File: config.mk
export PLATFORM = ihp-sg13g2
export DESIGN_NAME = alu_logic_seq_flat
export DESIGN_NICKNAME = d
export VERILOG_FILES = /design/src/rtl/alu_logic_pkg.sv /design/src/rtl/alu_logic_seq_if.sv /design/src/rtl/logic_slice.sv /design/src/rtl/alu_logic_seq.sv /design/src/flat_wrapper.sv
export SDC_FILE = /design/constraint.sdc
export NUM_CORES = 1
export LEC_CHECK = 0
export BUFFER_PORTS_ARGS = -buffer_cell sg13g2_buf_2
export CORE_ASPECT_RATIO = 2
export CORE_MARGIN = 17
export CORE_UTILIZATION = 52
export DETAILED_ROUTE_END_ITERATION = 10
export PLACE_DENSITY = 0.78
export SLEW_MARGIN = 20
export SYNTH_ARGS = -nofsm -noshare
export SYNTH_HDL_FRONTEND = slang
export SYNTH_SLANG_ARGS = --single-unit
File: constraint.sdc
create_clock -name clk -period 1.2 [get_ports clk]
set_input_delay 0.24 -clock clk [delete_from_list [all_inputs] [get_ports clk]]
set_output_delay 0.24 -clock clk [all_outputs]
set_load 0.02 [all_outputs]
File: src/rtl/alu_logic_pkg.sv
// Shared types and defaults for the sequential bitwise logic unit.
// Op and FSM state encodings are 2 bits wide.
package alu_logic_pkg;

  localparam int WIDTH_DEF = 20;
  localparam int SLICE_DEF = 4;

  typedef enum logic [1:0] {
    OP_AND  = 2'b00,
    OP_OR   = 2'b01,
    OP_XOR  = 2'b10,
    OP_NAND = 2'b11
  } op_e;

  typedef enum logic [1:0] {
    S_IDLE = 2'd0,
    S_BUSY = 2'd1,
    S_DONE = 2'd2
  } state_e;

endpackage

File: src/rtl/alu_logic_seq_if.sv
// Request/response channels of the logic unit; master drives operands, slave returns results.
// Both channels use valid/ready handshakes; a transfer happens when both are high at an edge.
interface alu_logic_seq_if
  import alu_logic_pkg::*;
#(
  parameter int WIDTH = WIDTH_DEF
);
  logic             req_valid;
  logic             req_ready;
  logic [1:0]       req_op;
  logic [WIDTH-1:0] req_a;
  logic [WIDTH-1:0] req_b;
  logic             rsp_valid;
  logic             rsp_ready;
  logic [WIDTH-1:0] rsp_data;
  logic             rsp_zero;

  modport master (
    output req_valid, req_op, req_a, req_b, rsp_ready,
    input  req_ready, rsp_valid, rsp_data, rsp_zero
  );

  modport slave (
    input  req_valid, req_op, req_a, req_b, rsp_ready,
    output req_ready, rsp_valid, rsp_data, rsp_zero
  );
endinterface

File: src/rtl/logic_slice.sv
// Combinational SLICE-bit bitwise evaluator (AND/OR/XOR/NAND).
// Latency: none; no flow control.
module logic_slice
  import alu_logic_pkg::*;
#(
  parameter int SLICE = SLICE_DEF
) (
  input  op_e              op,
  input  logic [SLICE-1:0] a,
  input  logic [SLICE-1:0] b,
  output logic [SLICE-1:0] y
);

  always_comb begin
    y = '0;
    case (op)
      OP_AND:  y = a & b;
      OP_OR:   y = a | b;
      OP_XOR:  y = a ^ b;
      OP_NAND: y = ~(a & b);
      default: y = '0;
    endcase
  end

endmodule

File: src/rtl/alu_logic_seq.sv
// Sequential bitwise logic unit; latency NSLICE cycles from accept edge to rsp_valid.
// Backpressure: one op in flight, req_ready low until the response handshake completes.
module alu_logic_seq
  import alu_logic_pkg::*;
#(
  parameter int WIDTH = WIDTH_DEF,
  parameter int SLICE = SLICE_DEF
) (
  input  logic           clk,
  input  logic           rst,
  alu_logic_seq_if.slave bus
);

  localparam int NSLICE = WIDTH / SLICE;
  localparam int CNT_W  = (NSLICE > 1) ? $clog2(NSLICE) : 1;
  localparam logic [CNT_W-1:0] LAST_CNT = CNT_W'(NSLICE - 1);

  state_e           state;
  state_e           state_nxt;
  op_e              op_q;
  logic [CNT_W-1:0] cnt;
  logic [WIDTH-1:0] a_q;
  logic [WIDTH-1:0] b_q;
  logic [WIDTH-1:0] acc;
  logic [WIDTH-1:0] acc_nxt;
  logic [WIDTH-1:0] rsp_data_q;
  logic             rsp_zero_q;
  logic [SLICE-1:0] a_sl;
  logic [SLICE-1:0] b_sl;
  logic [SLICE-1:0] y_sl;
  logic             req_ready_c;
  logic             rsp_valid_c;
  logic             accept;
  logic             last;

  // Single evaluator shared across all slices, selected by the counter
  assign a_sl = a_q[cnt*SLICE +: SLICE];
  assign b_sl = b_q[cnt*SLICE +: SLICE];
  assign last = (cnt == LAST_CNT);

  logic_slice #(.SLICE(SLICE)) u_slice (
    .op (op_q),
    .a  (a_sl),
    .b  (b_sl),
    .y  (y_sl)
  );

  always_comb begin
    acc_nxt = acc;
    acc_nxt[cnt*SLICE +: SLICE] = y_sl;
  end

  always_ff @(posedge clk) begin
    if (rst) begin
      state <= S_IDLE;
    end else begin
      state <= state_nxt;
    end
  end

  // Handshake outputs are masked during reset so nothing transfers while rst is high
  always_comb begin
    state_nxt   = state;
    req_ready_c = 1'b0;
    rsp_valid_c = 1'b0;
    accept      = 1'b0;
    case (state)
      S_IDLE: begin
        req_ready_c = !rst;
        if (bus.req_valid && !rst) begin
          accept    = 1'b1;
          state_nxt = S_BUSY;
        end
      end
      S_BUSY: begin
        if (last) begin
          state_nxt = S_DONE;
        end
      end
      S_DONE: begin
        rsp_valid_c = !rst;
        if (bus.rsp_ready) begin
          state_nxt = S_IDLE;
        end
      end
      default: state_nxt = S_IDLE;
    endcase
  end

  always_ff @(posedge clk) begin
    if (rst) begin
      op_q       <= OP_AND;
      cnt        <= '0;
      a_q        <= '0;
      b_q        <= '0;
      acc        <= '0;
      rsp_data_q <= '0;
      rsp_zero_q <= 1'b0;
    end else begin
      if (accept) begin
        op_q <= op_e'(bus.req_op);
        a_q  <= bus.req_a;
        b_q  <= bus.req_b;
        cnt  <= '0;
        acc  <= '0;
      end else if (state == S_BUSY) begin
        acc <= acc_nxt;
        cnt <= last ? '0 : cnt + 1'b1;
        if (last) begin
          rsp_data_q <= acc_nxt;
          rsp_zero_q <= (acc_nxt == '0);
        end
      end
    end
  end

  assign bus.req_ready = req_ready_c;
  assign bus.rsp_valid = rsp_valid_c;
  assign bus.rsp_data  = rsp_data_q;
  assign bus.rsp_zero  = rsp_zero_q;

endmodule
File: src/flat_wrapper.sv
// flat-port wrapper written by rule: the top's interface ports become plain ports
module alu_logic_seq_flat import alu_logic_pkg::*;
#(
  parameter int WIDTH = WIDTH_DEF,
  parameter int SLICE = SLICE_DEF
)
  (clk, rst, bus_req_valid, bus_req_op, bus_req_a, bus_req_b, bus_rsp_ready, bus_req_ready, bus_rsp_valid, bus_rsp_data, bus_rsp_zero);
  alu_logic_seq_if #(.WIDTH(WIDTH)) bus_i ();
  input  logic clk;
  input  logic rst;
  input wire logic [$bits(bus_i.req_valid)-1:0] bus_req_valid;
  input wire logic [$bits(bus_i.req_op)-1:0] bus_req_op;
  input wire logic [$bits(bus_i.req_a)-1:0] bus_req_a;
  input wire logic [$bits(bus_i.req_b)-1:0] bus_req_b;
  input wire logic [$bits(bus_i.rsp_ready)-1:0] bus_rsp_ready;
  output wire logic [$bits(bus_i.req_ready)-1:0] bus_req_ready;
  output wire logic [$bits(bus_i.rsp_valid)-1:0] bus_rsp_valid;
  output wire logic [$bits(bus_i.rsp_data)-1:0] bus_rsp_data;
  output wire logic [$bits(bus_i.rsp_zero)-1:0] bus_rsp_zero;
  assign bus_i.req_valid = bus_req_valid;
  assign bus_i.req_op = bus_req_op;
  assign bus_i.req_a = bus_req_a;
  assign bus_i.req_b = bus_req_b;
  assign bus_i.rsp_ready = bus_rsp_ready;
  assign bus_req_ready = bus_i.req_ready;
  assign bus_rsp_valid = bus_i.rsp_valid;
  assign bus_rsp_data = bus_i.rsp_data;
  assign bus_rsp_zero = bus_i.rsp_zero;
  alu_logic_seq #(.WIDTH(WIDTH), .SLICE(SLICE)) u_core (.clk(clk), .rst(rst), .bus(bus_i));
endmodule
### Word level (Yosys, flattened, before mapping)

Index checks and enable logic that the tools add are counted.

| operators by class | value |
|---|---|
| shift operators | 4 |
| bitwise operators | 5 |
| muxes and demuxes | 11 |
| reductions and logical operators | 8 |
| add/sub/neg operators | 2 |
| equal/unequal tests | 9 |

Operator list:

| operator | number |
|---|---|
| 20-bit by 6-bit variable part select with 4-bit output | 2 |
| 5-bit negation with 34-bit output | 1 |
| 4-bit by 34-bit variable shift with 20-bit output, first input constant | 1 |
| 4-bit by 34-bit variable part select with 20-bit output | 1 |
| 20-bit bitwise mux | 1 |
| 20-bit logical NOT | 1 |
| 4-bit one-hot mux with 4 select lines | 1 |
| 2-bit equality test, second input constant | 3 |
| 2-bit two-way mux | 3 |
| 2-bit one-hot mux with 3 select lines | 1 |
| 3-bit AND reduction | 2 |
| 4-bit bitwise AND | 1 |
| 2-bit by 1-bit equality test with 1-bit output, second input constant | 2 |
| 2-bit logical NOT | 2 |
| 1-bit two-way mux | 4 |
| 2-bit by 1-bit != test with 1-bit output, second input constant | 2 |
| 4-bit inverter | 1 |
| 4-bit OR | 1 |
| 4-bit XOR | 1 |
| 3-bit by 1-bit adder with 3-bit output, second input constant | 1 |
| 3-bit equality test, second input constant | 1 |
| 3-bit two-way mux | 1 |
| 2-bit != test, second input constant | 1 |
| 2-bit OR reduction | 1 |
| other kinds (3) | 3 |

| word-level totals | value |
|---|---|
| register bits after elaboration | 88 |
| word-level logic and storage cells | 47 |
| output and inout port bits | 23 |

### Logic depth before layout (Yosys ltp)

Gate-level depths: netlist of run 1.

| depth | value |
|---|---|
| depth in word-level cells | 7 |
| depth in mapped cells | 10 |
| depth with buffers taken out | 7 |

### By module

From an unflattened synthesis of run 1, not the netlist that was laid out.

| second synthesis, totals | value |
|---|---|
| cells, all modules | 457 |
| area total of the unflattened synthesis | 7754.4 um^2 |

By module, submodules not included:

| module | times used | cells each | area each (um^2) | sequential area each (um^2) |
|---|---|---|---|---|
| alu_logic_seq | 1 | 436 | 7549.4 | 4164.0 |
| logic_slice | 1 | 21 | 205.0 | 0.0 |

### Worst setup path after synthesis of run 1

No wires, ideal clock.

| path | value |
|---|---|
| kind | reg-to-reg |
| from | register u_core.cnt[2] |
| to | register u_core.acc[8] |
| setup slack | -0.121 ns |
| buffers on the path | 2 |
| cell stages (with the launch flop) | 10 |
| arrival time | 1.204 ns |
| cells stage by stage | dfrbpq_1 -> buf_16 -> nor2_2 -> nand3_1 -> and3_1 -> a221oi_1 -> and2_1 -> buf_8 -> mux2_1 -> and2_1 |

| between the ends | value |
|---|---|
| cells in the longest elaborated chain, start to end | 6 |
| elaborated cells on any way between the ends | 11 |

RTL lines:

| element | line | text |
|---|---|---|
| from (decl) | alu_logic_seq.sv:21 | `logic [CNT_W-1:0] cnt;` |
| from (signal assigned) | alu_logic_seq.sv:108 | `cnt <= last ? '0 : cnt + 1'b1;` |
| 20-bit by 6-bit variable part select with 4-bit output (on tied branches) | alu_logic_seq.sv:37, alu_logic_seq.sv:38 |  |
| 4-bit bitwise AND | logic_slice.sv:17, logic_slice.sv:20 |  |
| 4-bit inverter | logic_slice.sv:20 | `OP_NAND: y = ~(a & b);` |
| 4-bit one-hot mux with 4 select lines | logic_slice.sv:16 | `case (op)` |
| 4-bit by 34-bit variable part select with 20-bit output | alu_logic_seq.sv:50 | `acc_nxt[cnt*SLICE +: SLICE] = y_sl;` |
| 20-bit bitwise mux * | alu_logic_seq.sv:50 |  |
| to (signal assigned) | alu_logic_seq.sv:107 | `acc <= acc_nxt;` |
| to (decl) | alu_logic_seq.sv:24 | `logic [WIDTH-1:0] acc;` |

Mark *: on every way between the ends. The rest lies on a longest branch, timed or not.
A chain may end at the register's enable or synchronous reset.

### Worst setup path in the final report of run 1

| path | value |
|---|---|
| from | register u_core.cnt[2] |
| to | register u_core.acc[10] |

The elaborated chain is that of the path after synthesis.

==> results of run 1 <==
==> critical path, cell delays in order (launching register included) <==
cell and delay [ns]:
dfrbpq_2 0.24, nor2_2 0.15, buf_1 0.12, nand3_1 0.14, nand4_1 0.08, buf_4 0.11
a21oi_2 0.07, buf_1 0.07, or4_1 0.23, o21ai_1 0.11, and2_1 0.11
==> final timing paths <==
check,start,end,depth (start not counted)
worst max register to register,u_core.cnt[2]$_SDFFE_PP0P_,u_core.acc[10]$_SDFFE_PP0P_,10
worst min register to register,u_core.bus.rsp_data[0]$_SDFFE_PP0P_,u_core.bus.rsp_data[0]$_SDFFE_PP0P_,2
worst min-delay path,bus_req_a[5],u_core.a_q[5]$_SDFFE_PP0P_,3
worst max-delay path,u_core.cnt[2]$_SDFFE_PP0P_,u_core.acc[10]$_SDFFE_PP0P_,10
==> cells by family (layout without fill, tap and decap cells) <==
family,Yosys count,in the layout,share of synthesized area [%]
other,1,85,0.09003
buffers and inverters,45,224,5.469
muxes,16,16,3.601
AOI/OAI and AO/OA,109,109,12.69
and+or+nand+nor,254,254,26.49
DFF,85,85,51.66
==> cell usage in the layout, fill, tap and decap left out, drive strengths merged <==
cell type  Yosys  layout
and2           8       8
nand3b         3       3
dfrbpq        85      85
or4            2       2
tiehi          1      85
a221oi         1       1
nand4          6       6
and4           1       1
and3           5       5
nor3          17      17
o21ai         14      14
nor2          28      28
inv            6      17
or3            5       5
a21oi         83      83
a21o           5       5
nor4           6       6
or2            4       4
buf           39     207
mux2          16      16
nand2        134     134
nand3         17      17
a22oi          6       6
nor2b         16      16
nand2b         2       2
==> power by group <==
| group | internal (mW) | switching [mW] | total (mW) |
|---|---|---|---|
| logic | 0.198 | 0.257 | 0.455 |
| registers | 3.92 | 0.0284 | 3.95 |
| clock network | 2.02 | 0.905 | 2.93 |
==> area by class of cell <==
cell class | count | area [um2] | share of cell area [%]
tie cells | 85 | 616.9 | 5.508
flip-flops and latches | 85 | 4169 | 37.23
multi-input cells | 379 | 3678 | 32.84
inverters | 6 | 38.10 | 0.3402
clock inverters | 11 | 59.88 | 0.5346
repair buffers | 190 | 1889 | 16.86
clock buffers | 17 | 749.3 | 6.690
==> routing by layer <==
| layer | track usage, % | share of wire [%] |
|---|---|---|
| Metal5 | 0 | 0 |
| Metal4 | 1.180 | 9.9 |
| Metal3 | 11.02 | 32 |
| Metal2 | 28.05 | 58 |
==> stage by stage <==
step | instances | total power [mW]
after floorplan | 594 | 4.201
after global placement | 726 | 4.357
after detailed placement | 726 | 4.373
after CTS | 762 | 7.338
after global routing | 773 | 7.537
final | 773 | 7.328
==> flip-flops by register name (all words and copies together), names as in the netlist <==
register and cells:
u_core.state 2, u_core.bus.rsp_zero 1, u_core.acc 17, u_core.cnt 3
u_core.op_q 2, u_core.bus.rsp_data 20, u_core.b_q 20, u_core.a_q 20
==> repair_timing <==
action                                  4_1_cts  5_1_grt
pin swaps                                    19       24
gates cloned                                  0        0
endpoints found under the setup margin       38       50
setup buffers                                 8       11
resized for setup                            31       33
hold buffers                                  0        0
==> run metrics, run 1 <==
status=finished with violations; failing checks=max-fanout violations, negative setup slack; final period utilization=130.1%; Tapcells=0; pin count of the biggest net entering global routing=17; share of the synthesized area in the top cell type=51.66%; Final Setup Violations=36; Slew HR=91.42%; setup slack, reg-to-reg=-0.36 ns; PortBufs=68; max-cap violations=0; ys flop type=dfrbpq_1; final RePlAce weighted congestion=0.5190; die height=210.1 um; Metal2 WL=10230 um; Clk pin slew, worst setup/hold paths=0.03 ns; Iter 0 DRT Violations=280; crit path launch type=register; Area Growth Syn to Fin=38.94%; Starting Density=53.07%; Seq cells post-synth=85; Worst Skew=0.01180 ns; drt first pass iters=4; worst vdd ir=0.01087 V; dominant cell type by area after synthesis=dfrbpq_1; Area contributors post-synth=dfrbpq_1 52%, nand2_1 12%, a21oi_1 9.3%; later-pin clock latency in the skew report=0.31 ns; Slew Viols, Final=0; RSZ-0062 raised after global routing=true; I/O pin count=69; row count=46; H-tree levels=4; power density over the cells=654.3 nW/um2; Setup TNS=-5.585 ns; leakage=329.2 nW; YS warnings=1; DR WL Metal4=1740 um; Final min period=1.561 ns; Synth cell types=33; CP Capture Type=register; final WL=17570 um; first-pass GRT wire length=27440 um; Fill cells=684; Crit Path Max Fanout=8; Max Root-Sink Buffers=2; final hold slack=0.1052 ns; class of the worst hold path=primary input to register; Placed Area=9908 um2; Hold Violations, Final=0; total gr overflow=0; post-synthesis sequential area ratio=51.66%; Global Route Usage Sum=9.669%; CTS tree=done; Avg Inst Size Synth=15.81 um2; max-fanout violation count=1; routed vias=4408; Die W=122.0 um; mapped cell area=8061 um2; Root Driver=buf_8; Post-Route Utilization=73.73%; DP Wirelength=13760 um; Worst Tran Pin Value=0.2151 ns; share of cells above drive strength 1=24.58%; cells after synthesis=510; top cells by count, synth=133 x nand2_1, 85 x dfrbpq_1, 83 x a21oi_1; antenna cells=0; Critical Path RT=1.39 ns; final worst slack=-0.3612 ns; Arr. time, crit path=1.75 ns; routed wl Metal3=5600 um; vias in the first global route=4239; die area=25640 um2; drt wl/cell=22.73 um; post-route cell area=11200 um2; Detail Route Antenna Nets=0; core box area=15190 um2; WS Path Type=register to register; fin nets=810; cts bufs inserted=17; pre-CTS setup slack=-0.2884 ns; vias per inst=5.702; most common cell in the netlist=nand2_1; clock sink count=85; antenna violations before repair=0; Max Freq=0.6406 GHz; drc violations=0
(Power assumes the default switching activity.)
==> run 2: changes to the inputs <==
--- a/config.mk
+++ b/config.mk
@@ -11,6 +11,7 @@
 export CORE_UTILIZATION = 52
 export DETAILED_ROUTE_END_ITERATION = 10
 export PLACE_DENSITY = 0.78
+export SETUP_SLACK_MARGIN = 0.15
 export SLEW_MARGIN = 20
 export SYNTH_ARGS = -nofsm -noshare
 export SYNTH_HDL_FRONTEND = slang
==> run 2 against run 1 <==
Compared with the run above:
- the flow still finishes with violations (max-fanout violations, negative setup slack)
- clock-buffer cell count is 4 higher
- sequential power barely moved
- clock skew shrank 0.0034 ns
- register-to-register slack lost 0.04 ns
- core utilization up 8.9 points
- critical path depth is 1 lower
==> run metrics, run 2 (same netlist as run 1, synthesis figures left out) <==
Worst Skew=0.008407 ns; slowest stage delay, CP=0.26 ns; max-fanout violation count=1; vias in the first global route=4486; vias per inst=6.188; first-pass GRT wire length=30810 um; row count=46; DR WL Metal4=3428 um; crit path launch type=register; final hold slack=0.1109 ns; status=finished with violations; failing checks=max-fanout violations, negative setup slack; pin count of the biggest net entering global routing=17; die area=25640 um2; cts bufs inserted=17; Tot Pwr=7.618 mW; Global Route Usage Sum=11.03%; class of the worst hold path=primary input to register; PortBufs=68; Max Root-Sink Buffers=2; later-pin clock latency in the skew report=0.30 ns; Root Driver=buf_8; Metal2 WL=12290 um; share of cells above drive strength 1=40.55%; post-route cell area=12560 um2; Max Freq=0.6243 GHz; CP Buf/Inv Count=2; total gr overflow=0; drc violations=0; CP Cell Sequence=buf_8 > mux2_1 > nand2_2 > nand4_1 > and3_1 > nor4_2 > buf_4 > a21oi_2 > nor2_2; Area Growth Syn to Fin=55.75%; routed wl Metal3=6974 um; RSZ-0062 raised after global routing=true; Die W=122.0 um; Iter 0 DRT Violations=512; final worst slack=-0.4018 ns; final WL=22700 um; most frequent cells in the layout=85 x buf_1, 85 x tiehi, 84 x buf_2, 80 x dfrbpq_1, 79 x nand2_2; worst vdd ir=0.01110 V; fin nets=832; Arr. time, crit path=1.78 ns; Hold Violations, Final=0; H-tree levels=4; DP Cell Count=729; WS Path Type=register to register; Final min period=1.602 ns; Placed Area=9903 um2; DP Wirelength=13680 um; cell family with most CP delay=simple AND/OR/NAND/NOR gates; core box area=15190 um2; slowest CP cell=dfrbpq_2; CP Capture Type=register; Clk pin slew, worst setup/hold paths=0.03 ns; Critical Path RT=1.38 ns; power density over the cells=606.7 nW/um2; final period utilization=133.5%; pre-CTS setup slack=-0.3023 ns; clock sink count=85; final RePlAce weighted congestion=0.5424; Post-Route Utilization=82.66%; antenna cells=0; leakage=293.2 nW; CTS tree=done; Starting Density=53.07%; drt first pass iters=5; antenna violations before repair=0; I/O pin count=69; Detail Route Antenna Nets=0; Slew Viols, Final=0; die height=210.1 um; drt wl/cell=28.41 um; Final Setup Violations=33; Post-Layout Cell Count=799; Slew HR=89.39%; Setup TNS=-6.928 ns; Crit Path Max Fanout=6; max-cap violations=0; Tapcells=0; Worst Tran Pin Value=0.2660 ns; routed vias=4944
run 2: power by group:
group          internal [mW]  switching [mW]
Clock                   2.06           0.940
Combinational          0.314           0.349
Sequential              3.92          0.0365
run 2: area by class of cell:
type	count	area, um2
Inverter	6	39.92
Clock buffer	21	778.4
Fill cell	505	2635
Timing Repair Buffer	212	2709
Sequential cell	85	4173
Multi-Input combinational cell	379	4179
Clock inverter	11	59.88
Tie cell	85	616.9
run 2: routing by layer:
metal	global-route usage, %	part of all wire, %	vias to the layer above
Metal4	2.378	15	8
Metal3	12.06	31	381
Metal1	-	-	2282
Metal5	0	0.044	-
Metal2	31.59	54	2273
run 2: repair_timing:
item | in CTS | in global routing
gates resized for setup | 154 | 89
hold buffers | 0 | 0
gates cloned | 0 | 0
setup buffers | 23 | 15
pin swaps | 36 | 35
setup endpoints to repair | 85 | 85
run 2: worst min-delay path: stages:
cell     delay (ns)
buf_2          0.06
nand2_2        0.03
a21oi_2        0.04
run 2: final timing paths:
check / cells past startpoint / slack [ns] / start / to
min reg2reg: 2 / 0.29 / u_core.bus.rsp_data[3]$_SDFFE_PP0P_ / u_core.bus.rsp_data[3]$_SDFFE_PP0P_
min: 3 / 0.11 / bus_req_b[15] / u_core.b_q[15]$_SDFFE_PP0P_
max: 9 / -0.40 / u_core.cnt[1]$_SDFFE_PP0P_ / u_core.acc[1]$_SDFFE_PP0P_
max reg2reg: 9 / -0.40 / u_core.cnt[1]$_SDFFE_PP0P_ / u_core.acc[1]$_SDFFE_PP0P_
==> run 3: changes to the inputs <==
--- a/config.mk
+++ b/config.mk
@@ -8,9 +8,9 @@
 export BUFFER_PORTS_ARGS = -buffer_cell sg13g2_buf_2
 export CORE_ASPECT_RATIO = 2
 export CORE_MARGIN = 17
-export CORE_UTILIZATION = 52
+export CORE_UTILIZATION = 57
 export DETAILED_ROUTE_END_ITERATION = 10
-export PLACE_DENSITY = 0.78
+export PLACE_DENSITY = 0.82
 export SETUP_SLACK_MARGIN = 0.15
 export SLEW_MARGIN = 20
 export SYNTH_ARGS = -nofsm -noshare
==> constraint.sdc (replaced) <==
create_clock -name clk -period 1.65 [get_ports clk]
set_input_delay 0.33 -clock clk [delete_from_list [all_inputs] [get_ports clk]]
set_output_delay 0.33 -clock clk [all_outputs]
set_load 0.02 [all_outputs]
==> run 3 against run 2 <==
Compared with the run above:
- the run ends with max-fanout violations unresolved
- register-to-register slack improved by 0.54 ns
- worst hold slack improved by 0.093 ns
- critical path depth unchanged
- clock-buffer cell count decreased by 4
- cell count decreased by 8.4%
- clock power decreased by 29%
==> run metrics, run 3 (same netlist as run 1, synthesis figures left out) <==
Psw=841.7 uW; RSZ-0062 raised after global routing=true; Setup TNS=0 ns; final RePlAce weighted congestion=0.5241; later-pin clock latency in the skew report=0.30 ns; Detail Route Antenna Nets=0; Tapcells=0; Die W=118.1 um; Internal=4.432 mW; Slew HR=81.64%; die height=202.2 um; Gate power share=5.3%; Clock Power Share=40.2%; antenna violations before repair=0; Max Freq=0.6604 GHz; clock sink count=85; vias in the first global route=4046; status=finished with violations; most frequent cells in the layout=131 x nand2_1, 85 x tiehi, 82 x dfrbpq_1, 80 x buf_2, 74 x a21oi_1; final period utilization=91.78%; Area Growth Syn to Fin=30.34%; max-fanout violation count=1; class of the worst hold path=primary input to register; first-pass GRT wire length=26110 um; hold_buf cts=0; Hold Violations, Final=0; setup slack, reg-to-reg=0.14 ns; core box area=13580 um2; Worst Skew=0.007688 ns; sw frac=15.96%; worst vdd ir=0.01083 V; H-tree levels=4; Tot Pwr=5.274 mW; total gr overflow=0; antenna cells=0; CP Cell Sequence=buf_1 > nor2_2 > buf_8 > a22oi_1 > a21o_1 > a221oi_1 > and2_2 > mux2_1 > and2_1; crit path launch type=register; CTS tree=done; I/O pin count=69; max-cap violations=0; Global Route Usage Sum=9.956%; final WL=16990 um; row count=43; Iter 0 DRT Violations=215; part of the power in registers=54.5%; Slew Viols, Final=0; Critical Path RT=1.83 ns; fin nets=769; Worst Tran Pin Value=0.4603 ns; Arr. time, crit path=1.69 ns; slowest stage delay, CP=0.22 ns; vias per inst=5.818; cts bufs inserted=17; Root Driver=buf_8; drt first pass iters=4; drt wl/cell=23.21 um; slowest CP cell=dfrbpq_2; Clk pin slew, worst setup/hold paths=0.03 ns; CP Capture Type=register; drc violations=0; share of cells above drive strength 1=18.44%; DP Wirelength=13300 um; most common library cell in the layout ignoring fill and taps=nand2_1; Final min period=1.514 ns; WS Path Type=register to register; leakage=256.8 nW; failing checks=max-fanout violations; pin count of the biggest net entering global routing=17; Final Setup Violations=0; Crit Path Max Fanout=7; power density over the cells=501.9 nW/um2; Starting Density=59.38%; routed vias=4259; PortBufs=68; die area=23880 um2; Max Root-Sink Buffers=2
[run 3: cell types whose count changed in the layout (fill, tap and decap cells not counted), moves of 14 or more]
cell	delta
a21oi_1	+49
a21oi_2	-49
buf_1	-25
buf_16	-14
buf_8	-22
nand2_1	+76
nand2_2	-76
[run 3: worst paths after layout]
kind	from	cells past startpoint	to
max	u_core.cnt[1]$_SDFFE_PP0P_	9	u_core.acc[8]$_SDFFE_PP0P_
min	bus_req_b[12]	3	u_core.b_q[12]$_SDFFE_PP0P_
max reg2reg	u_core.cnt[1]$_SDFFE_PP0P_	9	u_core.acc[8]$_SDFFE_PP0P_
min reg2reg	u_core.bus.rsp_data[19]$_SDFFE_PP0P_	2	u_core.bus.rsp_data[19]$_SDFFE_PP0P_
[run 3: power groups by stage]
stage / sequential, mW / combinational, mW / clock (mW)
detailed placement: 2.90 / 0.249 / 0
CTS: 2.87 / 0.257 / 2.15
finish: 2.87 / 0.281 / 2.12
floorplan: 2.88 / 0.170 / 0
global route: 2.88 / 0.313 / 2.22
global placement: 2.90 / 0.242 / 0
[run 3: repair_timing]
action                     CTS  global route
setup endpoints to repair   21            23
setup buffers                4            14
pin swaps                    2            16
resized for setup            6            25
[run 3: worst max-delay path: cells and delay by family (launching register included)]
kind | cells | cell delay (ns)
compound gates | 3 | 0.46
buf+inv | 2 | 0.20
flops | 1 | 0.22
mux | 1 | 0.13
simple gates | 3 | 0.40
[run 3: through the flow]
step | instance area (um2) | std cells | setup slack [ns] | util, % | hold slack [ns]
4_1_cts | 10270 | 718 | 0.1391 | 75.69 | 0.1775
3_3_place_gp | 9406 | 686 | 0.01246 | 69.29 | 0.2845
5_1_grt | 10510 | 732 | 0.04944 | 77.40 | 0.1779
2_1_floorplan | 8671 | 594 | 0.2470 | - | 0.2734
3_5_place_dp | 9406 | 686 | 0.0006167 | 69.29 | 0.2893
6_report | 10510 | 732 | 0.1357 | 77.40 | 0.2040
[run 3: final cells by class]
type	instances	area, um2
Clock buffer	17	749.3
Clock inverter	11	59.88
Fill cell	591	3068
Inverter	6	38.10
Multi-Input combinational cell	379	3536
Sequential cell	85	4169
Tie cell	85	616.9
Timing Repair Buffer	149	1337
[run 3: layer usage]
layer   track usage (%)  up-vias  routed length [um]
Metal5                0        -                   0
Metal4            2.254        0                1940
Metal3            11.13      238                5248
Metal2            28.75     1865                9800
Metal1                -     2156                   -
